## src/rtl/prediction_stat_tracker.sv

```systemverilog
// Update-side bookkeeping for the SP/LHP/GHP prediction arbiter: queues each issued
// prediction triple, scores it on resolve, and keeps saturating stat counters and trends.
module prediction_stat_tracker #(
    parameter int STAT_COUNTER_WIDTH = 5,
    parameter int STAT_RESET_VALUE   = 8,
    parameter int FIFO_DEPTH         = 4
) (
    input  logic                            clk,
    input  logic                            rst,
    input  logic                            pred_valid,
    output logic                            pred_ready,
    input  logic                            SP_pred,
    input  logic                            LHP_pred,
    input  logic                            GHP_pred,
    input  logic                            resolve_valid,
    input  logic                            resolve_taken,
    input  logic                            flush,
    output logic [STAT_COUNTER_WIDTH-1:0]   SP_stat_count,
    output logic [STAT_COUNTER_WIDTH-1:0]   LHP_stat_count,
    output logic [STAT_COUNTER_WIDTH-1:0]   GHP_stat_count,
    output logic [3:0]                      SP_trend_decode,
    output logic [3:0]                      LHP_trend_decode,
    output logic [3:0]                      GHP_trend_decode,
    output logic                            resolve_error,
    output logic [$clog2(FIFO_DEPTH):0]     outstanding
);

    localparam int PTR_W   = $clog2(FIFO_DEPTH);
    localparam int OCC_W   = PTR_W + 1;
    localparam int CNT_W   = STAT_COUNTER_WIDTH;
    localparam int NPRED   = 3;
    localparam int SP_IDX  = 2;
    localparam int LHP_IDX = 1;
    localparam int GHP_IDX = 0;

    localparam logic [OCC_W-1:0] FULL_OCC  = OCC_W'(FIFO_DEPTH);
    localparam logic [CNT_W-1:0] CNT_MAX   = {CNT_W{1'b1}};
    localparam logic [CNT_W-1:0] CNT_RESET = CNT_W'(STAT_RESET_VALUE);
    localparam logic [1:0]       TREND_RESET = 2'b01;

    // Saturating increment on a hit, halving on a miss.
    function automatic logic [CNT_W-1:0] score_counter(input logic [CNT_W-1:0] cnt,
                                                      input logic hit);
        if (hit) begin
            return (cnt == CNT_MAX) ? cnt : cnt + CNT_W'(1);
        end
        return cnt >> 1;
    endfunction

    function automatic logic [3:0] trend_onehot(input logic [1:0] trend);
        return 4'b0001 << trend;
    endfunction

    // Entry layout {SP, LHP, GHP} so the bit index equals the predictor index.
    logic [NPRED-1:0] fifo_mem [FIFO_DEPTH];
    logic [PTR_W-1:0] wr_ptr;
    logic [PTR_W-1:0] rd_ptr;
    logic [OCC_W-1:0] occ;

    logic             full;
    logic             empty;
    logic             push;
    logic             pop;
    logic [NPRED-1:0] head;
    logic [NPRED-1:0] correct;

    logic [CNT_W-1:0] stat_cnt  [NPRED];
    logic [1:0]       trend     [NPRED];
    logic [3:0]       trend_dec [NPRED];
    logic             err_q;

    assign full    = (occ == FULL_OCC);
    assign empty   = (occ == '0);
    assign push    = pred_valid && !full && !flush;
    assign pop     = resolve_valid && !empty;
    assign head    = fifo_mem[rd_ptr];
    assign correct = ~(head ^ {NPRED{resolve_taken}});

    always_ff @(posedge clk) begin
        if (push) begin
            fifo_mem[wr_ptr] <= {SP_pred, LHP_pred, GHP_pred};
        end
    end

    // Occupancy is kept apart from the pointers so full and empty never alias.
    always_ff @(posedge clk) begin
        if (rst || flush) begin
            wr_ptr <= '0;
            rd_ptr <= '0;
            occ    <= '0;
        end else begin
            if (push) begin
                wr_ptr <= wr_ptr + PTR_W'(1);
            end
            if (pop) begin
                rd_ptr <= rd_ptr + PTR_W'(1);
            end
            occ <= occ + OCC_W'(push) - OCC_W'(pop);
        end
    end

    // Scoring still happens on a flush cycle: the head resolves before the rest is dropped.
    always_ff @(posedge clk) begin
        if (rst) begin
            for (int i = 0; i < NPRED; i++) begin
                stat_cnt[i]  <= CNT_RESET;
                trend[i]     <= TREND_RESET;
                trend_dec[i] <= trend_onehot(TREND_RESET);
            end
        end else if (pop) begin
            for (int i = 0; i < NPRED; i++) begin
                stat_cnt[i]  <= score_counter(stat_cnt[i], correct[i]);
                trend[i]     <= {trend[i][0], correct[i]};
                trend_dec[i] <= trend_onehot({trend[i][0], correct[i]});
            end
        end
    end

    always_ff @(posedge clk) begin
        if (rst) begin
            err_q <= 1'b0;
        end else begin
            err_q <= resolve_valid && empty;
        end
    end

    assign pred_ready       = !full;
    assign outstanding      = occ;
    assign resolve_error    = err_q;
    assign SP_stat_count    = stat_cnt[SP_IDX];
    assign LHP_stat_count   = stat_cnt[LHP_IDX];
    assign GHP_stat_count   = stat_cnt[GHP_IDX];
    assign SP_trend_decode  = trend_dec[SP_IDX];
    assign LHP_trend_decode = trend_dec[LHP_IDX];
    assign GHP_trend_decode = trend_dec[GHP_IDX];

endmodule

```

## config.mk

```make
export PLATFORM = ihp-sg13g2
export DESIGN_NAME = prediction_stat_tracker
export DESIGN_NICKNAME = d
export VERILOG_FILES = /design/src/rtl/prediction_stat_tracker.sv
export SDC_FILE = /design/constraint.sdc
export NUM_CORES = 1
export LEC_CHECK = 0
export ABC_AREA = 1
export BUFFER_PORTS_ARGS = -buffer_cell sg13g2_buf_2
export CORE_MARGIN = 24
export CORE_UTILIZATION = 56
export DETAILED_ROUTE_END_ITERATION = 12
export PLACE_DENSITY = 0.91
export SYNTH_ARGS = -nofsm -noshare
export SYNTH_HDL_FRONTEND = slang
export SYNTH_SLANG_ARGS = --single-unit
```

## constraint.sdc

```tcl
create_clock -name clk -period 1.1 [get_ports clk]
set_input_delay 0.11 -clock clk [delete_from_list [all_inputs] [get_ports clk]]
set_output_delay 0.11 -clock clk [all_outputs]
set_load 0.005 [all_outputs]
```

==> qor.csv, run 1 <==
stage,metric,value,unit
run_status,status,"complete, but fails checks",
run_status,violations,negative setup slack,
drt,drc,0,
floorplan,coreArea,7970,µm²
clocking,cts_tree,built,
setup_path,worstPathMaxFanout,7,
placed_design,place.gp.congestion,0.519,
setup_path,cp-end-kind,flip-flop,
floorplan,tap-cell-count,0,
setup_path,max_stage_delay,0.23,ns
timing,hold_violations,0,
grt,grt_util_all_layers,5.99,%
grt,grt_antenna_before_repair,0,
layout,final_net_count,446,
synth,postSynthAreaPerCell,15.2,µm²
synth,yosys-top-cells-count,"nand2_1, dfrbpq_1, inv_1, nand3_1, o21ai_1",
timing,relSlewSlack,92.7,%
job,cap_violations,0,
drt,ant_nets,0,
power,power_frac_clock,18.6,%
floorplan,die-area,19600,µm²
power,ir_drop,7.64,mV
floorplan,die_width,140,µm
drt,wl_per_cell,19.9,µm
setup_path,crit_arrival,1.22,ns
clocking,cts_buffers,9,
power,p_comb_share,9.9,%
clocking,clkLatencyLatePin,0.24,ns
setup_path,worstPathCellList,"buf_1, nand2_2, nand3_1, nand3_1, nand2_2, nor2_2, buf_8, a22oi_1, nand2_2",
synth,synth_most_common_cell,nand2_1,
setup_path,crit_path_top_delay_cell,dfrbpq_2,
synth,synth.yosys.seq_area_share,53.8,%
layout,layout-drive-gt1-share,26.2,%
setup_path,critPathKind,reg2reg,
timing,fin_hold_ws,0.0446,ns
synth,yosysTopAreaCellShare,53.8,%
synth,ys_types,26,
synth,synth_area_leaders,"dfrbpq_1, nand2_1, nand3_1",
timing,rsz0062_at_grt,yes,
timing,fmax,0.905,GHz
layout,antennaDiodeCount,0,
floorplan,io_pins,41,
synth,synth_ff_type,dfrbpq_1,
grt,grt_max_degree,9,
synth,ys_ff_latch,52,
drt,num_vias,2337,
floorplan,fp-row-count,23,
clocking,path_clk_slew,0.05,ns
timing,finalCritPeriodShare,100,%
grt,grt_pass1_vias,2217,
timing,final-max-slew-violation-count,0,
drt,drt_iter0_drc,161,
timing,fin_crit,1.11,ns
clocking,h-tree-depth,3,
timing,fin_skew,0.00483,ns
placed_design,hpwl,6700,µm
synth,syn-instance-count,311,
layout,syn2layout_area_growth,25.5,%
clocking,holdBufCountCts,0,
clocking,cts.sink_count,52,
timing,finalSetupViolations,1,
timing,worst_slack,-0.00511,ns
grt,grt_pass1_wl,13300,µm
grt,grt-ovfl-total,0,
floorplan,start_util,59.4,%
placed_design,port_buffers,40,
drt,vias_per_cell,5.32,
setup_path,cp_num_buf_inv,2,
synth,synth_largest_area_cell,dfrbpq_1,
power,power,0.00381,W
timing,drv_fanout,0,
setup_path,startpoint_type,flip-flop,
synth,netlist_area,4730,µm²
setup_path,cp_common_cell,nand2_2,
synth,ys_warn_count,1,
clocking,cts_root_buffer,buf_4,
power,switchingPower,0.000672,W
power,intPower,0.00313,W
setup_path,cp.required,1.22,ns
layout,fillers,381,
drt,drt_first_pass_iters,4,
drt,wl,8720,µm
worst_hold_path,hold_class,in2reg,
timing,worst_slew_pin_slew,0.182,ns
setup_path,crit_family,simple AND/OR/NAND/NOR gates,
layout,stdcell_area,5940,µm²
power,leakage,159,nW
floorplan,die_y,140,µm
power,power.share.switching,17.7,%
power,pwr-share-seq,71.5,%
power,p_per_area,641,nW/µm²
placed_design,placed_area,5550,µm²
clocking,cts_buffer_depth,2,
path summary, 6_finish.rpt:
check / startpoint / end / slack [ns] / cells after the start
max: flip-flop / stat_cnt[0][10] / -0.005 / 9
min: rst / resolve_error / 0.04 / 2
max reg2reg: flip-flop / stat_cnt[0][10] / -0.005 / 9
min reg2reg: trend[0][0] / trend_dec[0][0] / 0.28 / 1
power groups by stage:
stage                     combinational, W  sequential [W]  clock (W)
final                             0.000377         0.00272   0.000709
after global routing              0.000420         0.00273   0.000810
after CTS                         0.000340         0.00272   0.000741
after detailed placement          0.000335         0.00275          0
after global placement            0.000321         0.00275          0
after floorplan                   0.000216         0.00274          0
layout by cell type, fill, tap and decap left out, types with 18 or more instances in the layout:
cell and instances:
nand2_1 53, tiehi 52, dfrbpq_1 48, buf_2 44
nand2_2 37, inv_1 34, nand3_1 20, o21ai_1 20
buf_1 19, nor2_1 18, a21oi_1 18
per-stage QoR:
stage	cells	setup WS [ns]	util [%]	setup TNS (ns)
floorplan	362	0.112	-	0
global placement	411	0.0238	69.6	0
detailed placement	411	-0.0759	69.6	-0.325
CTS	425	0.00936	72.0	0
global route	439	-0.0942	74.5	-1.08
finish	439	-0.00511	74.5	-0.00511
cells by family after synthesis:
| family | synth area share, % |
|---|---|
| AND/OR/NAND/NOR | 28.2 |
| XOR/XNOR | 2.15 |
| buffers and inverters | 5.52 |
| AO/OA/AOI/OAI | 10.1 |
| other | 0.153 |
| flip-flops | 53.8 |
what timing repair did:
| item | 4_1_cts | 5_1_grt |
|---|---|---|
| pin swaps | 1 | 14 |
| setup endpoints to repair | 16 | 22 |
| setup buffers | 1 | 14 |
| gates resized for setup | 5 | 29 |
worst register-to-register path, stage by stage (launching register included):
cell and delay (ns):
dfrbpq_2 0.23, buf_1 0.10, nand2_2 0.04, nand3_1 0.05, nand3_1 0.14, nand2_2 0.08
nor2_2 0.06, buf_8 0.08, a22oi_1 0.13, nand2_2 0.07
cell type report:
class                           instances  area (µm²)  share of cell area, %
Sequential cell                        52        2550                   43.0
Multi-Input combinational cell        219        2020                   33.9
Inverter                               37         232                   3.91
Tie cell                               52         377                   6.35
Clock inverter                          4        21.8                  0.367
Timing Repair Buffer                   66         608                   10.2
Clock buffer                            9         131                   2.20
per-layer routing:
layer | vias to the layer above | wire, µm | share of wire, % | track usage, %
Metal1 | 1249 | - | - | -
Metal4 | 0 | 493 | 5.7 | 0.165
Metal2 | 1013 | 4770 | 55 | 15.6
Metal3 | 75 | 3450 | 40 | 8.97
Metal5 | - | 0 | 0 | 0
sequential cells by signal, summed over array words and instances (netlist names), named ones only:
name           cells
wr_ptr             2
resolve_error      1
trend              3
stat_cnt          15
fifo_mem          12
outstanding        3
trend_dec         12
rd_ptr             2
No activity file was read; power rests on OpenSTA's default activity.
==> inputs of run 2 (changes only) <==
--- a/config.mk
+++ b/config.mk
@@ -7,8 +7,10 @@
 export LEC_CHECK = 0
 export ABC_AREA = 1
 export BUFFER_PORTS_ARGS = -buffer_cell sg13g2_buf_2
+export CORE_ASPECT_RATIO = 1.1
 export CORE_MARGIN = 24
 export CORE_UTILIZATION = 56
+export CTS_CLUSTER_SIZE = 5
 export DETAILED_ROUTE_END_ITERATION = 12
 export PLACE_DENSITY = 0.91
 export SYNTH_ARGS = -nofsm -noshare
==> run 2 against run 1 <==
The run now ends clean. Register-to-register slack gained 0.03 ns. Flip-flop and latch count did not move. Critical endpoint is now stat_cnt[0][11]. Worst hold slack worse by 0.0067 ns. Worst setup slack better by 0.028 ns. Largest power group unchanged. Utilization is 0.47 points lower. Largest cell class unchanged. Maximum frequency up 2.6%. Critical path depth increased by 1. Sequential share of layout area increased by 0.52 points. Sequential power about the same.
==> qor.csv, run 2 (synthesis results as in run 1) <==
stage,metric,value,unit,change
floorplan,die_y,144,µm,+3.2%
drt,vias_per_cell,5.36,,+0.73%
timing,fin_crit,1.08,ns,-0.0283 ns
drt,wl,8440,µm,-3.2%
layout,most-common-layout-cells,"nand2_1, tiehi, dfrbpq_1",,
setup_path,cp-end-kind,flip-flop,,
layout,stdcell_area,5870,µm²,-1.2%
timing,fin_skew,0.00477,ns,-0.0000598 ns
setup_path,critPathKind,reg2reg,,
floorplan,start_util,59.7,%,+0.34 points
layout,largest_reg_flops,15,,unchanged
worst_hold_path,hold_class,in2reg,,
grt,grt_pass1_wl,13400,µm,+0.49%
layout,largest-register,stat_cnt,,
placed_design,place.gp.congestion,0.493,,-5.0%
placed_design,hpwl,6590,µm,-1.6%
drt,drt_iter0_drc,150,,-6.8%
timing,finalSetupViolations,0,,-1
setup_path,cp_num_buf_inv,1,,-1
setup_path,startpoint_type,flip-flop,,
floorplan,fp-row-count,24,,+4.3%
power,power_frac_clock,18.7,%,about the same
power,intPower,0.00313,W,about the same
power,pwr-share-seq,71.6,%,about the same
setup_path,worstPathMaxFanout,7,,unchanged
clocking,cts_tree,built,,
power,p_per_area,647,nW/µm²,+0.90%
power,power.share.switching,17.5,%,-0.19 points
setup_path,worstPathCellList,"inv_4, nand2_1, nand3_1, nand3_1, nand2_2, nor2_2, nand2_2, nand2_2, nand2_1, nand2_1",,
run_status,status,"complete, no violations",,
drt,drc,0,,unchanged
timing,rsz0062_at_grt,yes,,
drt,num_vias,2322,,-0.64%
grt,grt_max_degree,9,,unchanged
drt,ant_nets,0,,unchanged
floorplan,tap-cell-count,0,,unchanged
job,cap_violations,0,,unchanged
layout,layout-drive-gt1-share,25.4,%,-0.79 points
clocking,clkLatencyLatePin,0.23,ns,about the same
clocking,cts_buffers,9,,unchanged
setup_path,crit_path_top_delay_cell,dfrbpq_2,,
grt,grt-ovfl-total,0,,unchanged
clocking,path_clk_slew,0.05,ns,about the same
grt,grt_util_all_layers,6.00,%,about the same
grt,grt_antenna_before_repair,0,,unchanged
clocking,h-tree-depth,3,,unchanged
clocking,holdBufCountCts,0,,unchanged
floorplan,io_pins,41,,unchanged
power,leakage,161,nW,+1.4%
floorplan,die_width,136,µm,-3.1%
power,switchingPower,0.000663,W,-1.4%
timing,fmax,0.929,GHz,+2.6%
drt,drt_first_pass_iters,4,,unchanged
setup_path,cp.required,1.22,ns,about the same
timing,finalCritPeriodShare,97.9,%,-2.6 points
setup_path,crit_arrival,1.19,ns,-0.03 ns
layout,antennaDiodeCount,0,,unchanged
power,ir_drop,10.5,mV,+37%
floorplan,coreArea,7930,µm²,-0.57%
timing,hold_violations,0,,unchanged
layout,layout_commonest_cell,nand2_1,,
layout,multiInputGateArea,1980,µm²,-1.7%
drt,wl_per_cell,19.5,µm,-1.9%
clocking,cts_buffer_depth,2,,unchanged
power,p_comb_share,9.7,%,-0.2 points
layout,final_net_count,440,,-1.3%
timing,relSlewSlack,93.8,%,+1.1 points
layout,fillers,358,,-6.0%
clocking,cts.sink_count,52,,unchanged
layout,reg_top3,"stat_cnt: 15 flops, fifo_mem: 12 flops, trend_dec: 12 flops",,
floorplan,die-area,19600,µm²,about the same
grt,grt_pass1_vias,2231,,+0.63%
setup_path,max_stage_delay,0.24,ns,about the same
timing,drv_fanout,0,,unchanged
layout,syn2layout_area_growth,24.0,%,
placed_design,placed_area,5570,µm²,+0.39%
placed_design,port_buffers,40,,unchanged
timing,worst_slew_pin_slew,0.155,ns,-0.0267 ns
timing,final-max-slew-violation-count,0,,unchanged
setup_path,crit_family,simple AND/OR/NAND/NOR gates,,
layout,utilization,74.1,%,-0.47 points
clocking,cts_root_buffer,buf_4,,
layout,seqCellArea,2550,µm²,unchanged
==> run 2: cell count changes in the layout (fill, tap and decap cells not counted), sizes merged <==
cell / delta
buf: -6
==> run 2: repair_timing <==
item | 4_1_cts | 5_1_grt
gates resized for setup | 1 | 29
pin swaps | 1 | 10
setup buffers | 1 | 6
endpoints found under the setup margin | 8 | 37
==> run 2: power groups by stage <==
stage	sequential, W	combinational [W]	clock (W)
6_report	0.00272	0.000368	0.000709
2_1_floorplan	0.00274	0.000216	0
3_3_place_gp	0.00275	0.000327	0
5_1_grt	0.00273	0.000418	0.000805
3_5_place_dp	0.00275	0.000338	0
4_1_cts	0.00272	0.000340	0.000733
==> run 2: path summary, 6_finish.rpt <==
kind / endpoint / depth (start not counted) / from / slack, ns
worst max-delay path: stat_cnt[0][11] / 10 / flip-flop / 0.02
worst max register to register: stat_cnt[0][11] / 10 / flip-flop / 0.02
worst min-delay path: resolve_error / 2 / rst / 0.04
worst min register to register: trend_dec[0][0] / 1 / trend[0][0] / 0.28
==> run 2: layout make-up <==
cell class	instances	area share [%]
flip-flops and latches	52	43.5
clock buffers	9	2.23
inverters	37	4.02
repair buffers	60	9.68
tie cells	52	6.43
multi-input cells	219	33.8
clock inverters	4	0.371
==> run 2: layer usage <==
layer	track usage, %	routed length, µm	vias to the layer above	share of wire, %
Metal4	0.113	259	0	3.1
Metal3	8.47	3320	51	39
Metal5	0	0	-	0
Metal2	16.1	4860	1034	58
Metal1	-	-	1237	-
==> run 2: metrics by stage <==
step	std cells	setup WS, ns	TNS, ns	total power [W]	hold slack, ns
after CTS	428	-0.0000682	-0.0000682	0.00379	0.0252
final	433	0.0232	0	0.00380	0.0379
after floorplan	362	0.112	0	0.00295	0.168
after global placement	414	0.0378	0	0.00307	0.262
after global routing	433	-0.0712	-0.521	0.00395	0.0239
after detailed placement	414	0.00829	0	0.00309	0.268
==> run 2: worst register-to-register path: stages (launching register included) <==
cell,delay (ns)
dfrbpq_2,0.24
inv_4,0.05
nand2_1,0.04
nand3_1,0.10
nand3_1,0.09
nand2_2,0.10
nor2_2,0.12
nand2_2,0.07
nand2_2,0.06
nand2_1,0.06
nand2_1,0.05
==> inputs of run 3 (changes only) <==
--- a/config.mk
+++ b/config.mk
@@ -8,7 +8,7 @@
 export ABC_AREA = 1
 export BUFFER_PORTS_ARGS = -buffer_cell sg13g2_buf_2
 export CORE_ASPECT_RATIO = 1.1
-export CORE_MARGIN = 24
+export CORE_MARGIN = 18
 export CORE_UTILIZATION = 56
 export CTS_CLUSTER_SIZE = 5
 export DETAILED_ROUTE_END_ITERATION = 12
==> run 3 against run 2 <==
Total power is 0.62% lower. Non-clock buffer count up 3. Wire length fell by 6.1%. Clock skew shrank 0.0013 ns. Worst setup slack improved by 0.025 ns. Critical path depth is the same. Largest cell class unchanged.
==> qor.csv, run 3 (synthesis results as in run 1) <==
stage,metric,value,unit,change
timing,hold_violations,0,,unchanged
drt,drt_first_pass_iters,4,,unchanged
placed_design,hpwl,6270,µm,-4.8%
power,power,0.00377,W,-0.62%
power,leakage,179,nW,+11%
clocking,cts_buffer_depth,2,,unchanged
timing,fin_crit,1.05,ns,-0.0254 ns
floorplan,fp-row-count,25,,+4.2%
job,cap_violations,0,,unchanged
layout,largest_reg_flops,15,,unchanged
clocking,cts_root_buffer,buf_4,,
power,pwr-share-seq,72.2,%,+0.6 points
layout,layout_commonest_cell,nand2_1,,
grt,grt_util_all_layers,6.65,%,+0.65 points
power,power.share.switching,17.2,%,-0.30 points
setup_path,cp_common_cell,nand2_1,,
drt,wl_per_cell,18.2,µm,-6.8%
layout,layout-drive-gt1-share,23.2,%,-2.2 points
setup_path,critPathKind,reg2reg,,
clocking,clkLatencyLatePin,0.23,ns,about the same
timing,finalCritPeriodShare,95.6,%,-2.3 points
drt,vias_per_cell,5.25,,-2.1%
clocking,cts_tree,built,,
floorplan,io_pins,41,,unchanged
timing,relSlewSlack,93.8,%,about the same
grt,grt_pass1_wl,12600,µm,-6.0%
layout,final_net_count,443,,+0.68%
placed_design,port_buffers,40,,unchanged
setup_path,worstPathMaxFanout,7,,unchanged
setup_path,crit_arrival,1.17,ns,-0.02 ns
drt,wl,7920,µm,-6.1%
layout,antennaDiodeCount,0,,unchanged
layout,syn2layout_area_growth,23.3,%,
power,ir_drop,5.18,mV,-50%
setup_path,cp-end-kind,flip-flop,,
timing,rsz0062_at_grt,yes,,
power,p_per_area,647,nW/µm²,about the same
clocking,cts.sink_count,52,,unchanged
timing,final-max-slew-violation-count,0,,unchanged
power,intPower,0.00312,W,-0.25%
clocking,path_clk_slew,0.05,ns,about the same
setup_path,max_stage_delay,0.24,ns,about the same
clocking,cts_buffers,9,,unchanged
timing,fmax,0.951,GHz,+2.4%
placed_design,place.gp.congestion,0.493,,about the same
setup_path,startpoint_type,flip-flop,,
drt,drc,0,,unchanged
floorplan,die_y,132,µm,-8.3%
power,power_frac_clock,18.6,%,about the same
grt,grt_max_degree,9,,unchanged
drt,num_vias,2290,,-1.4%
setup_path,crit_path_top_delay_cell,dfrbpq_2,,
grt,grt-ovfl-total,0,,unchanged
power,switchingPower,0.000648,W,-2.3%
timing,fin_setup_tns,0,ns,unchanged
floorplan,die_width,124,µm,-8.8%
timing,finalSetupViolations,0,,unchanged
grt,grt_pass1_vias,2207,,-1.1%
worst_hold_path,hold_class,in2reg,,
timing,drv_fanout,0,,unchanged
clocking,h-tree-depth,3,,unchanged
floorplan,coreArea,8260,µm²,+4.2%
timing,worst_slew_pin_slew,0.155,ns,+0.0000656 ns
worst_hold_path,worstHoldStart,rst,,
grt,grt_antenna_before_repair,0,,unchanged
layout,largest-register,stat_cnt,,
power,p_comb_share,9.2,%,-0.5 points
setup_path,cp.required,1.22,ns,about the same
drt,ant_nets,0,,unchanged
setup_path,worstPathCellList,"inv_4, nand2_1, nand3_1, nand2_1, nand2_2, nand2_2, nor2_2, buf_2, a22oi_1, nand2_1",,
floorplan,die-area,16400,µm²,-16%
floorplan,tap-cell-count,0,,unchanged
layout,fillers,409,,+14%
run_status,status,"complete, no violations",,
drt,drt_iter0_drc,166,,+11%
layout,reg_top3,"stat_cnt: 15 flops, fifo_mem: 12 flops, trend_dec: 12 flops",,
timing,fin_skew,0.00350,ns,-0.00127 ns
timing,fin_hold_ws,0.0464,ns,+0.00848 ns
layout,most-common-layout-cells,"nand2_1, tiehi, dfrbpq_1",,
floorplan,start_util,57.3,%,-2.4 points
[run 3: power groups by stage]
| stage | combinational, W | sequential, W | clock [W] |
|---|---|---|---|
| floorplan | 0.000216 | 0.00274 | 0 |
| global placement | 0.000312 | 0.00275 | 0 |
| detailed placement | 0.000324 | 0.00275 | 0 |
| CTS | 0.000329 | 0.00272 | 0.000726 |
| global route | 0.000395 | 0.00273 | 0.000799 |
| finish | 0.000348 | 0.00272 | 0.000700 |
[run 3: final cells by class]
cell class                 instances  area (µm²)  share of cell area (%)
tie                               52         377                    6.47
clock inverter                     4        21.8                   0.373
clock buffer                       9         131                    2.24
sequential                        52        2560                    43.8
inverter                          37         236                    4.04
multi-input combinational        219        1950                    33.5
timing repair buffer              63         557                    9.55
[run 3: metrics by stage]
step	area, µm²	worst slack (ns)	utilization, %	instances
6_report	5830	0.0486	70.7	436
5_1_grt	5830	-0.0375	70.7	436
4_1_cts	5720	0.00601	69.3	428
3_5_place_dp	5540	-0.0756	67.1	413
3_3_place_gp	5540	-0.0168	67.1	413
2_1_floorplan	5100	0.112	-	362
[run 3: worst max-delay path: cells and delay by family (launching register included)]
family          cells  cell delay [ns]
simple gates        7             0.47
flops               1             0.24
buf+inv             2             0.14
compound gates      1             0.09
[run 3: worst paths after layout]
kind,endpoint,slack (ns),depth (start not counted)
max,stat_cnt[0][1],0.05,10
min,resolve_error,0.05,2
max reg2reg,stat_cnt[0][1],0.05,10
min reg2reg,trend_dec[0][4],0.28,1
[run 3: layer usage]
layer / track usage (%) / routed length [µm] / part of all wire, %
Metal4: 0.260 / 498 / 6.3
Metal3: 9.36 / 3110 / 39
Metal5: 0 / 29 / 0.37
Metal2: 18.2 / 4280 / 54
[run 3: repair_timing]
action	4_1_cts	5_1_grt
cloned	0	0
setup buffers	2	8
endpoints found under the setup margin	21	30
pin swaps	1	4
hold buffers	0	0
gates resized for setup	5	20
